File: config.mk
export PLATFORM = asap7
export DESIGN_NAME = demux8_deserializer
export DESIGN_NICKNAME = d
export VERILOG_FILES = /design/src/rtl/demux8_deserializer.sv
export SDC_FILE = /design/constraint.sdc
export NUM_CORES = 1
export LEC_CHECK = 0
export ABC_AREA = 1
export BUFFER_PORTS_ARGS = -buffer_cell BUFx2_ASAP7_75t_R
export CAP_MARGIN = 20
export CORE_MARGIN = 3
export CORE_UTILIZATION = 50
export CORNER = TC
export DETAILED_ROUTE_END_ITERATION = 10
export PLACE_DENSITY = 0.71
export SKIP_CTS_REPAIR_TIMING = 1
export SYNTH_ARGS = -nofsm -noshare
export SYNTH_HDL_FRONTEND = slang
export SYNTH_SLANG_ARGS = --single-unit
File: constraint.sdc
# times in ps, capacitances in fF
create_clock -name clk -period 1115 [get_ports clk]
set_clock_uncertainty 5 [all_clocks]
set_input_delay 55.75 -clock clk [delete_from_list [all_inputs] [get_ports clk]]
set_output_delay 55.75 -clock clk [all_outputs]
set_load 1 [all_outputs]
File: src/rtl/demux8_deserializer.sv
// Registered 1-to-8 demultiplexer / deserializer: reassembles serial bits into a byte,
// either by an internal slot counter (auto mode) or by an explicit slot index (addressed mode).
module demux8_deserializer #(
   parameter int unsigned REVERSE   = 0,
   parameter int unsigned DUP_CHECK = 1
) (
   input  logic       clk,
   input  logic       reset,
   input  logic       din,
   input  logic       din_valid,
   input  logic       addr_mode,
   input  logic [2:0] sel,
   input  logic       clear,
   output logic [7:0] Q,
   output logic       byte_done,
   output logic [2:0] bit_idx,
   output logic       busy,
   output logic       dup_err
);

   logic [7:0] shadow_q, shadow_d;
   logic [7:0] wmask_q, wmask_d;
   logic [7:0] q_q, q_d;
   logic [2:0] cnt_q, cnt_d;
   logic       mode_q;
   logic       byte_done_q, byte_done_d;
   logic       dup_err_q, dup_err_d;

   logic       abort;
   logic [2:0] slot;
   logic [7:0] merged;
   logic [7:0] wmask_set;
   logic [3:0] fill_cnt;

   always_comb begin
      // A mode change behaves exactly like clear so a frame never mixes both slot schemes.
      abort     = clear || (addr_mode != mode_q);
      slot      = (REVERSE != 0) ? (3'd7 - cnt_q) : cnt_q;
      merged    = shadow_q;
      wmask_set = wmask_q;
      if (mode_q) begin
         merged[sel]    = din;
         wmask_set[sel] = 1'b1;
      end else begin
         merged[slot] = din;
      end

      shadow_d    = shadow_q;
      wmask_d     = wmask_q;
      cnt_d       = cnt_q;
      q_d         = q_q;
      dup_err_d   = dup_err_q;
      byte_done_d = 1'b0;

      if (abort) begin
         shadow_d = 8'h00;
         wmask_d  = 8'h00;
         cnt_d    = 3'd0;
      end else if (din_valid) begin
         if (!mode_q) begin
            cnt_d = cnt_q + 3'd1;
            if (cnt_q == 3'd7) begin
               q_d         = merged;
               byte_done_d = 1'b1;
               shadow_d    = 8'h00;
            end else begin
               shadow_d = merged;
            end
         end else begin
            if (wmask_q[sel] && (DUP_CHECK != 0)) begin
               dup_err_d = 1'b1;
            end
            if (&wmask_set) begin
               q_d         = merged;
               byte_done_d = 1'b1;
               shadow_d    = 8'h00;
               wmask_d     = 8'h00;
            end else begin
               shadow_d = merged;
               wmask_d  = wmask_set;
            end
         end
      end
   end

   always_comb begin
      fill_cnt = 4'd0;
      for (int i = 0; i < 8; i++) begin
         fill_cnt = fill_cnt + {3'd0, wmask_q[i]};
      end
   end

   always_ff @(posedge clk) begin
      if (reset) begin
         shadow_q    <= 8'h00;
         wmask_q     <= 8'h00;
         cnt_q       <= 3'd0;
         q_q         <= 8'h00;
         byte_done_q <= 1'b0;
         dup_err_q   <= 1'b0;
         mode_q      <= addr_mode;
      end else begin
         shadow_q    <= shadow_d;
         wmask_q     <= wmask_d;
         cnt_q       <= cnt_d;
         q_q         <= q_d;
         byte_done_q <= byte_done_d;
         dup_err_q   <= dup_err_d;
         mode_q      <= addr_mode;
      end
   end

   assign Q         = q_q;
   assign byte_done = byte_done_q;
   assign bit_idx   = mode_q ? fill_cnt[2:0] : cnt_q;
   assign busy      = mode_q ? (|wmask_q) : (|cnt_q);
   assign dup_err   = (DUP_CHECK != 0) ? dup_err_q : 1'b0;

endmodule

==> summary.md, run 1 <==
| Metric | Value |
|---|---|
| Status | complete, no violations |
| DRC viols | 0 |
| Most frequent cell after synthesis | AO21x1 |
| Synth cell types | 29 |
| Initial core utilization | 52.2% |
| Worst r2r src | mode_q$_DFF_P_ |
| Largest net degree at the start of global routing | 30 |
| Slew at the pin with the worst max-slew slack | 119 ps |
| Pwr dens | 1940 nW/um^2 |
| Post-Syn Nets | 338 |
| Ys Warns | 1 |
| Vias in the first global route | 2521 |
| Crit path DAT | 500 ps |
| Dpl ws | 616 ps |
| Top-Level Pins | 23 |
| Number of antenna-violating nets in the routed design | 0 |
| DIE HEIGHT | 14.7 um |
| Clock Latency Late Sink | 54 ps |
| Post-Route WL | 783 um |
| Die ar. | 215 sq um |
| Vias | 2704 |
| Diodes inserted | 0 |
| Seq/Total Area, Yosys | 23.3% |
| Maximum vdd drop | 0.000672 V |
| Syn Inst Count | 325 |
| Number of buffers created by CTS | 5 |
| Hold Crit Class | input port to register |
| Synthesized area | 37.5 sq um |
| Input/output buffers | 22 |
| CORE AREA | 71.9 sq um |
| Tot Pwr | 78.8 uW |
| Gate power share | 18.9% |
| Global-route usage over all layers | 4.47% |
| Setup_tns | 0 ps |
| Total leakage power | 35.7 nW |
| Placement Cell Area | 39.4 sq um |
| Clk buf depth | 2 |
| CP Capture Type | output port |
| Origin of the worst setup path | wmask_q[3]$_SDFFE_PP0P_ |
| Post-route design area | 40.6 sq um |
| Part of the power in the clock network | 39.5% |
| Synth top area share | 23.3% |
| Synth Flop Type | DFFHQNx1 |
| Fin crit period | 561 ps |
| Router iterations before antenna repair | 2 |
| Slew margin rel. | 63.0% |
| Startpoint types | register |
| #FFs+latches synth | 30 |
| Worst setup margin | 554 ps |
| Fmax | 1780 MHz |
| Sw power | 22.8 uW |
| Fillers | 433 |
| # setup viols final | 0 |
| Critical path start-end classification | register to output port |
| Internal power | 56.0 uW |
| Cell taking the most area after synthesis | DFFHQNx1 |
| Synth cell count leaders | 40 x AO21x1, 37 x INVx1, 33 x NAND2x1, 32 x NOR2x1, 30 x DFFHQNx1 |
| Proportion of layout cells with a drive suffix above 1 | 23.3% |
| Crit-path max FO | 5 |
| Hold_sp | addr_mode |
| Endpoints failing hold | 0 |
| Reg power frac | 41.6% |
| Gpl congestion | 0.542 |
| HPWL Detailed | 606 um |
| CTS tree | done |
| Layout area overhead | 8.32% |
| Floorplan row count | 31 |
| Max_cap viols | 0 |
| Wire length per cell | 1.93 um |
| Mean number of vias per cell | 6.68 |
| Worst-path clk slew | 32 ps |
| Syn Area/Cell | 0.115 sq um |
| Clock Sinks | 30 |
| Initial drt markers | 35 |
| RSZ-0062 raised after global routing | false |
| GRT overflow | 0 |
| Switching share of power | 28.9% |
| Die Span X | 14.7 um |
| Clock Tree Root | BUFx2 |
| Pins Over Slew Limit | 0 |
| Ys async rst share | 0% |
| CTS H-tree lvls | 2 |
| Crit share post-route | 50.3% |
| First-pass GRT wire length | 1250 um |
| Nets | 355 |
| Worst EP required | 1054 ps |
| Dominant cells by area after synthesis | DFFHQNx1 23%, AO21x1 9.3%, AOI21x1 9.0% |
-- registers in the layout, summed over array words and instances, names as in the netlist --
name	flops
Q	8
shadow_q	8
wmask_q	8
cnt_q	3
byte_done	1
dup_err	1
mode_q	1
-- final timing paths --
path                     endpoint  cells past startpoint  slack [ps]
max                    bit_idx[2]                     10         554
min                mode_q$_DFF_P_                      2          17
max reg2reg     Q[5]$_SDFFE_PP0P_                      9         717
min reg2reg  dup_err$_SDFFE_PP0P_                      1          48
-- kinds of logic (layout without fill, tap and decap cells) --
| group | Yosys count | in the layout | synth area share, % |
|---|---|---|---|
| AND/OR/NAND/NOR | 118 | 118 | 32.5 |
| AO/OA/AOI/OAI | 114 | 114 | 31.6 |
| buffers and inverters | 57 | 75 | 9.60 |
| flip-flops | 30 | 30 | 23.3 |
| adder cells (fa/ha/maj) | 4 | 4 | 2.18 |
| XOR/XNOR | 2 | 2 | 0.855 |
-- worst max-delay path, cell delays in order (launching register included) --
cell and delay (ps):
DFFHQNx1 79, FAx1 61, INVx1 21, FAx1 64
FAx1 71, INVx1 23, NAND2x1 16, FAx1 28
XNOR2x2 42, AO21x1 21, BUFx2 21
-- per-stage QoR --
step	util (%)	hold WS, ps	std cells
6_report	56.5	17.1	405
5_1_grt	56.5	15.2	405
4_1_cts	56.4	-0.245	404
3_5_place_dp	54.9	49.2	396
3_3_place_gp	54.9	48.2	396
2_1_floorplan	-	40.1	325
-- area by class of cell --
cell class,instances,area [sq um],area share [%]
clock buffers,8,1.12,2.76
inverters,43,2.03,4.99
multi-input cells,238,25.2,61.9
flip-flops and latches,30,8.75,21.5
well taps,62,1.81,4.45
repair buffers,24,1.76,4.34
-- routing by layer --
layer | share of wire [%] | up-vias | global-route usage [%] | wire [um]
M3 | 46 | 119 | 8.41 | 357
M4 | 9.7 | 11 | 1.84 | 76
M6 | 0 | 0 | 0 | 0
M5 | 1.7 | 0 | 0.881 | 13
M7 | 0 | - | 0 | 0
M2 | 43 | 1477 | 10.5 | 336
M1 | - | 1097 | - | -
-- power groups by stage --
stage / sequential, mW / combinational, mW / clock, mW
finish: 0.0328 / 0.0149 / 0.0312
global placement: 0.0342 / 0.0147 / 0
CTS: 0.0328 / 0.0148 / 0.0315
global route: 0.0328 / 0.0156 / 0.0323
detailed placement: 0.0342 / 0.0148 / 0
floorplan: 0.0341 / 0.0137 / 0
-- cells in the final DEF, fill, tap and decap left out, drive strengths merged, types with 10 or more instances in the layout --
cell type	instances
OA21	21
AOI21	29
AND2	11
AO21	40
NAND2	35
DFFHQN	30
NOR2	37
NAND3	10
INV	43
BUF	32
OAI21	23
Power figures use the tool's default switching activity.
==> inputs of run 2 (changes only) <==
Settings changed: PLACE_DENSITY 0.71 to 0.74.
Clock period 1115 ps to 485 ps, I/O delays scaled along.
==> summary.md, run 2 (synthesized netlist as in run 1, its figures left out) <==
| Metric | Value |
|---|---|
| Vias | 2801 |
| Hold EP | shadow_q[1]$_SDFFE_PP0P_ |
| Final core utilization | 56.7% |
| Post-route design area | 40.7 sq um |
| Mean number of vias per cell | 6.80 |
| Post-Route WL | 785 um |
| Slew at the pin with the worst max-slew slack | 116 ps |
| Proportion of layout cells with a drive suffix above 1 | 24.9% |
| First-pass GRT wire length | 1250 um |
| R2R depth | 6 |
| DRC viols | 0 |
| Worst r2r src | mode_q$_DFF_P_ |
| Gate power share | 22.8% |
| CTS H-tree lvls | 2 |
| Number of antenna-violating nets in the routed design | 0 |
| M3 Wirelength | 364 um |
| Worst setup margin | -25.1 ps |
| Crit path DAT | 481 ps |
| Crit-path max FO | 2 |
| Diodes inserted | 0 |
| GRT overflow | 0 |
| Crit share post-route | 105% |
| # setup viols final | 2 |
| Pins Over Slew Limit | 0 |
| Clock Sinks | 30 |
| Hold_sp | din_valid |
| Nets | 362 |
| Clock Tree Root | BUFx2 |
| Fmax | 1960 MHz |
| Most frequent cells in the layout | 40 x AO21x1, 37 x INVx1, 33 x NAND2x1 |
| Commonest non-fill, non-tap cell in the layout | AO21x1 |
| Worst-path clk slew | 34 ps |
| Number of buffers created by CTS | 5 |
| Part of the power in the clock network | 28.6% |
| Router iterations before antenna repair | 2 |
| Placement Cell Area | 39.7 sq um |
| R2R Setup Slk | 139 ps |
| CTS tree | done |
| Switching share of power | 34.0% |
| Largest net degree at the start of global routing | 27 |
| Layout area overhead | 8.63% |
| DIE HEIGHT | 14.7 um |
| RSZ-0062 raised after global routing | true |
| Initial drt markers | 53 |
| Gpl congestion | 0.541 |
| Critical R2R Capture | Q[6]$_SDFFE_PP0P_ |
| Wire length per cell | 1.91 um |
| Die Span X | 14.7 um |
| Initial core utilization | 52.2% |
| HPWL Detailed | 603 um |
| Top-Level Pins | 23 |
| Critical path start-end classification | register to output port |
| Fin crit period | 510 ps |
| Reg power frac | 48.6% |
| Max_cap viols | 0 |
| Clock Latency Late Sink | 53 ps |
| WL M2 | 323 um |
| Maximum vdd drop | 0.00127 V |
| Dpl ws | 29.9 ps |
| Vias in the first global route | 2506 |
| Floorplan row count | 31 |
| Worst EP required | 456 ps |
| CP Capture Type | output port |
| Startpoint types | register |
| Hold Slack | 6.84 ps |
| Input/output buffers | 22 |
| Internal power | 102 uW |
| Status | complete, but fails checks |
| CORE AREA | 71.9 sq um |
| Slew margin rel. | 63.7% |
| Endpoints failing hold | 0 |
| Tot Pwr | 155 uW |
| Sw power | 52.8 uW |
| Pwr dens | 3810 nW/um^2 |
| Hold Crit Class | input port to register |
| Worst hold path cell count | 3 |
| M4 wire length | 85 um |
| Failing checks | setup timing |
| Clk buf depth | 2 |
| Total leakage power | 36.0 nW |
| Global-route usage over all layers | 4.47% |
| Die ar. | 215 sq um |
run 2: cell type report:
| type | instances | area [sq um] |
|---|---|---|
| fill | 417 | 31.1 |
| multi-input combinational | 238 | 25.2 |
| sequential | 30 | 8.75 |
| timing repair buffer | 31 | 2.38 |
| inverter | 43 | 2.03 |
| tap | 62 | 1.81 |
| clock buffer | 6 | 0.481 |
| clock inverter | 2 | 0.146 |
run 2: worst max-delay path: stages, from the launching register on:
cell,delay (ps)
DFFHQNx1,66
FAx1,60
INVx1,19
FAx1,61
FAx1,71
INVx1,23
NAND2x1,16
FAx1,28
XNOR2x2,43
AO21x1,21
BUFx3,19
run 2: power groups by stage:
stage / clock [mW] / combinational, mW / sequential, mW
6_report: 0.0443 / 0.0354 / 0.0754
5_1_grt: 0.0472 / 0.0371 / 0.0755
4_1_cts: 0.0449 / 0.0343 / 0.0754
3_5_place_dp: 0 / 0.0342 / 0.0787
3_3_place_gp: 0 / 0.0339 / 0.0787
2_1_floorplan: 0 / 0.0314 / 0.0785
run 2: worst max path at each step:
stage / start / to / slack [ps] / cells after the start
floorplan: wmask_q[0]$_SDFFE_PP0P_ / bit_idx[2] / 56 / 9
global placement: wmask_q[1]$_SDFFE_PP0P_ / bit_idx[2] / 40 / 10
detailed placement: wmask_q[1]$_SDFFE_PP0P_ / bit_idx[2] / 30 / 10
CTS: wmask_q[1]$_SDFFE_PP0P_ / bit_idx[2] / -34 / 10
global route: wmask_q[1]$_SDFFE_PP0P_ / bit_idx[2] / -54 / 10
finish: wmask_q[1]$_SDFFE_PP0P_ / bit_idx[2] / -25 / 10
run 2: per-stage QoR:
step                      std cells  setup TNS, ps
after floorplan                 325              0
after global placement          399              0
after detailed placement        399              0
after CTS                       407          -48.6
after global routing            412           -108
final                           412          -30.4
run 2: metal layers:
metal  vias up  part of all wire, %  track usage, %
M4          14                   11            1.73
M7           -                    0               0
M5           0                  1.4           0.731
M1        1111                    -               -
M6           0                    0               0
M3         173                   46            8.45
M2        1503                   41            10.7
==> inputs of run 3 (changes only) <==
--- a/config.mk
+++ b/config.mk
@@ -6,5 +6,4 @@
 export NUM_CORES = 1
 export LEC_CHECK = 0
-export ABC_AREA = 1
 export BUFFER_PORTS_ARGS = -buffer_cell BUFx2_ASAP7_75t_R
 export CAP_MARGIN = 20
--- a/constraint.sdc
+++ b/constraint.sdc
@@ -4,3 +4,3 @@
 set_input_delay 24.25 -clock clk [delete_from_list [all_inputs] [get_ports clk]]
 set_output_delay 24.25 -clock clk [all_outputs]
-set_load 1 [all_outputs]
+set_load 2 [all_outputs]
==> summary.md, run 3 <==
| Metric | Value |
|---|---|
| Status | complete, but fails checks |
| Failing checks | setup timing |
| Number of buffers created by CTS | 5 |
| Cell taking the most area after synthesis | DFFHQNx1 |
| Critical path start-end classification | register to output port |
| Slew margin rel. | 60.2% |
| Router iterations before antenna repair | 4 |
| Dominant cells by area after synthesis | DFFHQNx1 24%, AO21x1 9.1%, AOI211x1 5.8% |
| Clk buf depth | 2 |
| Nets | 335 |
| HPWL Detailed | 578 um |
| Worst EP required | 456 ps |
| Top-Level Pins | 23 |
| Ys Warns | 1 |
| Synth top area share | 24.0% |
| Worst setup margin | -19.8 ps |
| Hold Crit Class | input port to register |
| Most frequent cells in the layout | 38 x AO21x1, 31 x BUFx2, 30 x DFFHQNx1 |
| Clock Latency Late Sink | 51 ps |
| Largest family of logic cells by synthesized area | compound AO/OA/AOI/OAI gates |
| CTS tree | done |
| Mean number of vias per cell | 7.31 |
| # setup viols final | 1 |
| Clock Sinks | 30 |
| Number of antenna-violating nets in the routed design | 0 |
| Fmax | 1980 MHz |
| Ys async rst share | 0% |
| Post-synthesis compound-gate area fraction | 35.8% |
| Synth Flop Type | DFFHQNx1 |
| Endpoints failing hold | 0 |
| Vias in the first global route | 2485 |
| Floorplan row count | 30 |
| Input/output buffers | 22 |
| Post-Syn Nets | 316 |
| Max_cap viols | 0 |
| CORE AREA | 68.7 sq um |
| WL M2 | 329 um |
| Proportion of layout cells with a drive suffix above 1 | 34.4% |
| Synth cell types | 34 |
| Tot Pwr | 159 uW |
| Syn Area/Cell | 0.120 sq um |
| Vias | 2801 |
| Commonest non-fill, non-tap cell in the layout | AO21x1 |
| Fin crit period | 505 ps |
| First-pass GRT wire length | 1260 um |
| Crit-path max FO | 2 |
| GRT overflow | 0 |
| Xor/xnor share of the synthesized area | 2.20% |
| Slew at the pin with the worst max-slew slack | 127 ps |
| Diodes inserted | 0 |
| Worst-path clk slew | 30 ps |
| Post-synthesis simple-gate area fraction | 26.3% |
| CTS H-tree lvls | 2 |
| Synth cell count leaders | 38 x AO21x1, 30 x DFFHQNx1, 25 x INVx1, 24 x OR3x1, 21 x NAND2x1 |
| Die Span X | 14.5 um |
| M3 Wirelength | 368 um |
| Global-route usage over all layers | 4.47% |
| Adder-Cell Fraction of Synth Area | 2.24% |
| Total leakage power | 35.7 nW |
| Syn Inst Count | 303 |
| Pwr dens | 4000 nW/um^2 |
| Wire length per cell | 2.08 um |
| Pins Over Slew Limit | 0 |
| Clock Tree Root | BUFx2 |
| DRC viols | 0 |
| Initial drt markers | 54 |
| Most frequent cell after synthesis | AO21x1 |
| Layout area overhead | 8.81% |
| DIE HEIGHT | 14.5 um |
| Gpl congestion | 0.526 |
| Startpoint types | register |
| Initial core utilization | 53.0% |
| Largest net degree at the start of global routing | 41 |
| #FFs+latches synth | 30 |
| Seq/Total Area, Yosys | 24.0% |
| Fillers | 399 |
| Post-Route WL | 795 um |
| Crit share post-route | 104% |
| M4 wire length | 71 um |
| Die ar. | 211 sq um |
| Maximum vdd drop | 0.00119 V |
| RSZ-0062 raised after global routing | true |
| Hold Slack | 7.33 ps |
| Crit path DAT | 476 ps |
| CP Capture Type | output port |
| Synthesized area | 36.4 sq um |
-- run 3: layer usage --
metal / vias to the layer above / part of all wire [%] / track usage (%)
M1: 1105 / - / -
M2: 1520 / 41 / 10.7
M3: 157 / 46 / 8.24
M4: 19 / 8.9 / 1.38
M5: 0 / 3.3 / 1.34
M6: 0 / 0 / 0
M7: - / 0 / 0
-- run 3: metrics by stage --
step                cells  worst slack, ps  TNS (ps)  utilization [%]  cell area [sq um]
finish                383            -19.8     -19.8             57.7               39.6
global route          383            -47.5     -74.6             57.7               39.6
CTS                   376            -30.0     -38.9             56.8               39.0
detailed placement    368             30.9         0             55.7               38.2
global placement      368             38.3         0             55.7               38.2
floorplan             303             44.6         0                -               36.4
-- run 3: final timing paths --
kind              slack [ps]  cells past startpoint                      end                    start
setup / recovery         -20                      9               bit_idx[2]  wmask_q[0]$_SDFFE_PP0P_
hold / removal             7                      3     dup_err$_SDFFE_PP0P_                    reset
setup reg to reg         131                      6  wmask_q[0]$_SDFFE_PP0P_           mode_q$_DFF_P_
hold reg to reg           48                      1     dup_err$_SDFFE_PP0P_     dup_err$_SDFFE_PP0P_
-- run 3: power by group --
group | leakage, nW | total (mW) | switching (mW) | internal (mW)
Combinational | 28.3 | 0.0320 | 0.0188 | 0.0131
Sequential | 6.59 | 0.0755 | 0.00144 | 0.0741
Clock | 0.853 | 0.0511 | 0.0263 | 0.0248
-- run 3: worst max-delay path, cell delays in order (launching register included) --
cell,delay (ps)
DFFHQNx1,66
FAx1,58
INVx1,20
FAx1,65
FAx1,72
OR2x2,34
FAx1,25
XNOR2x2,41
OA21x2,25
BUFx6f,18
-- run 3: cell type report --
class	count	area (sq um)	share of cell area (%)
Inverter	27	1.22	3.09
Multi-Input combinational cell	222	24.2	61.2
Clock buffer	8	0.758	1.91
Tap cell	60	1.75	4.42
Timing Repair Buffer	36	2.90	7.32
Sequential cell	30	8.75	22.1
-- run 3: cells by family (layout without fill, tap and decap cells) --
kind of cell / Yosys count / after routing
flops: 30 / 30
xor+xnor: 5 / 5
simple gates: 102 / 102
compound gates: 111 / 111
fa+ha+maj: 4 / 4
buf+inv: 51 / 71
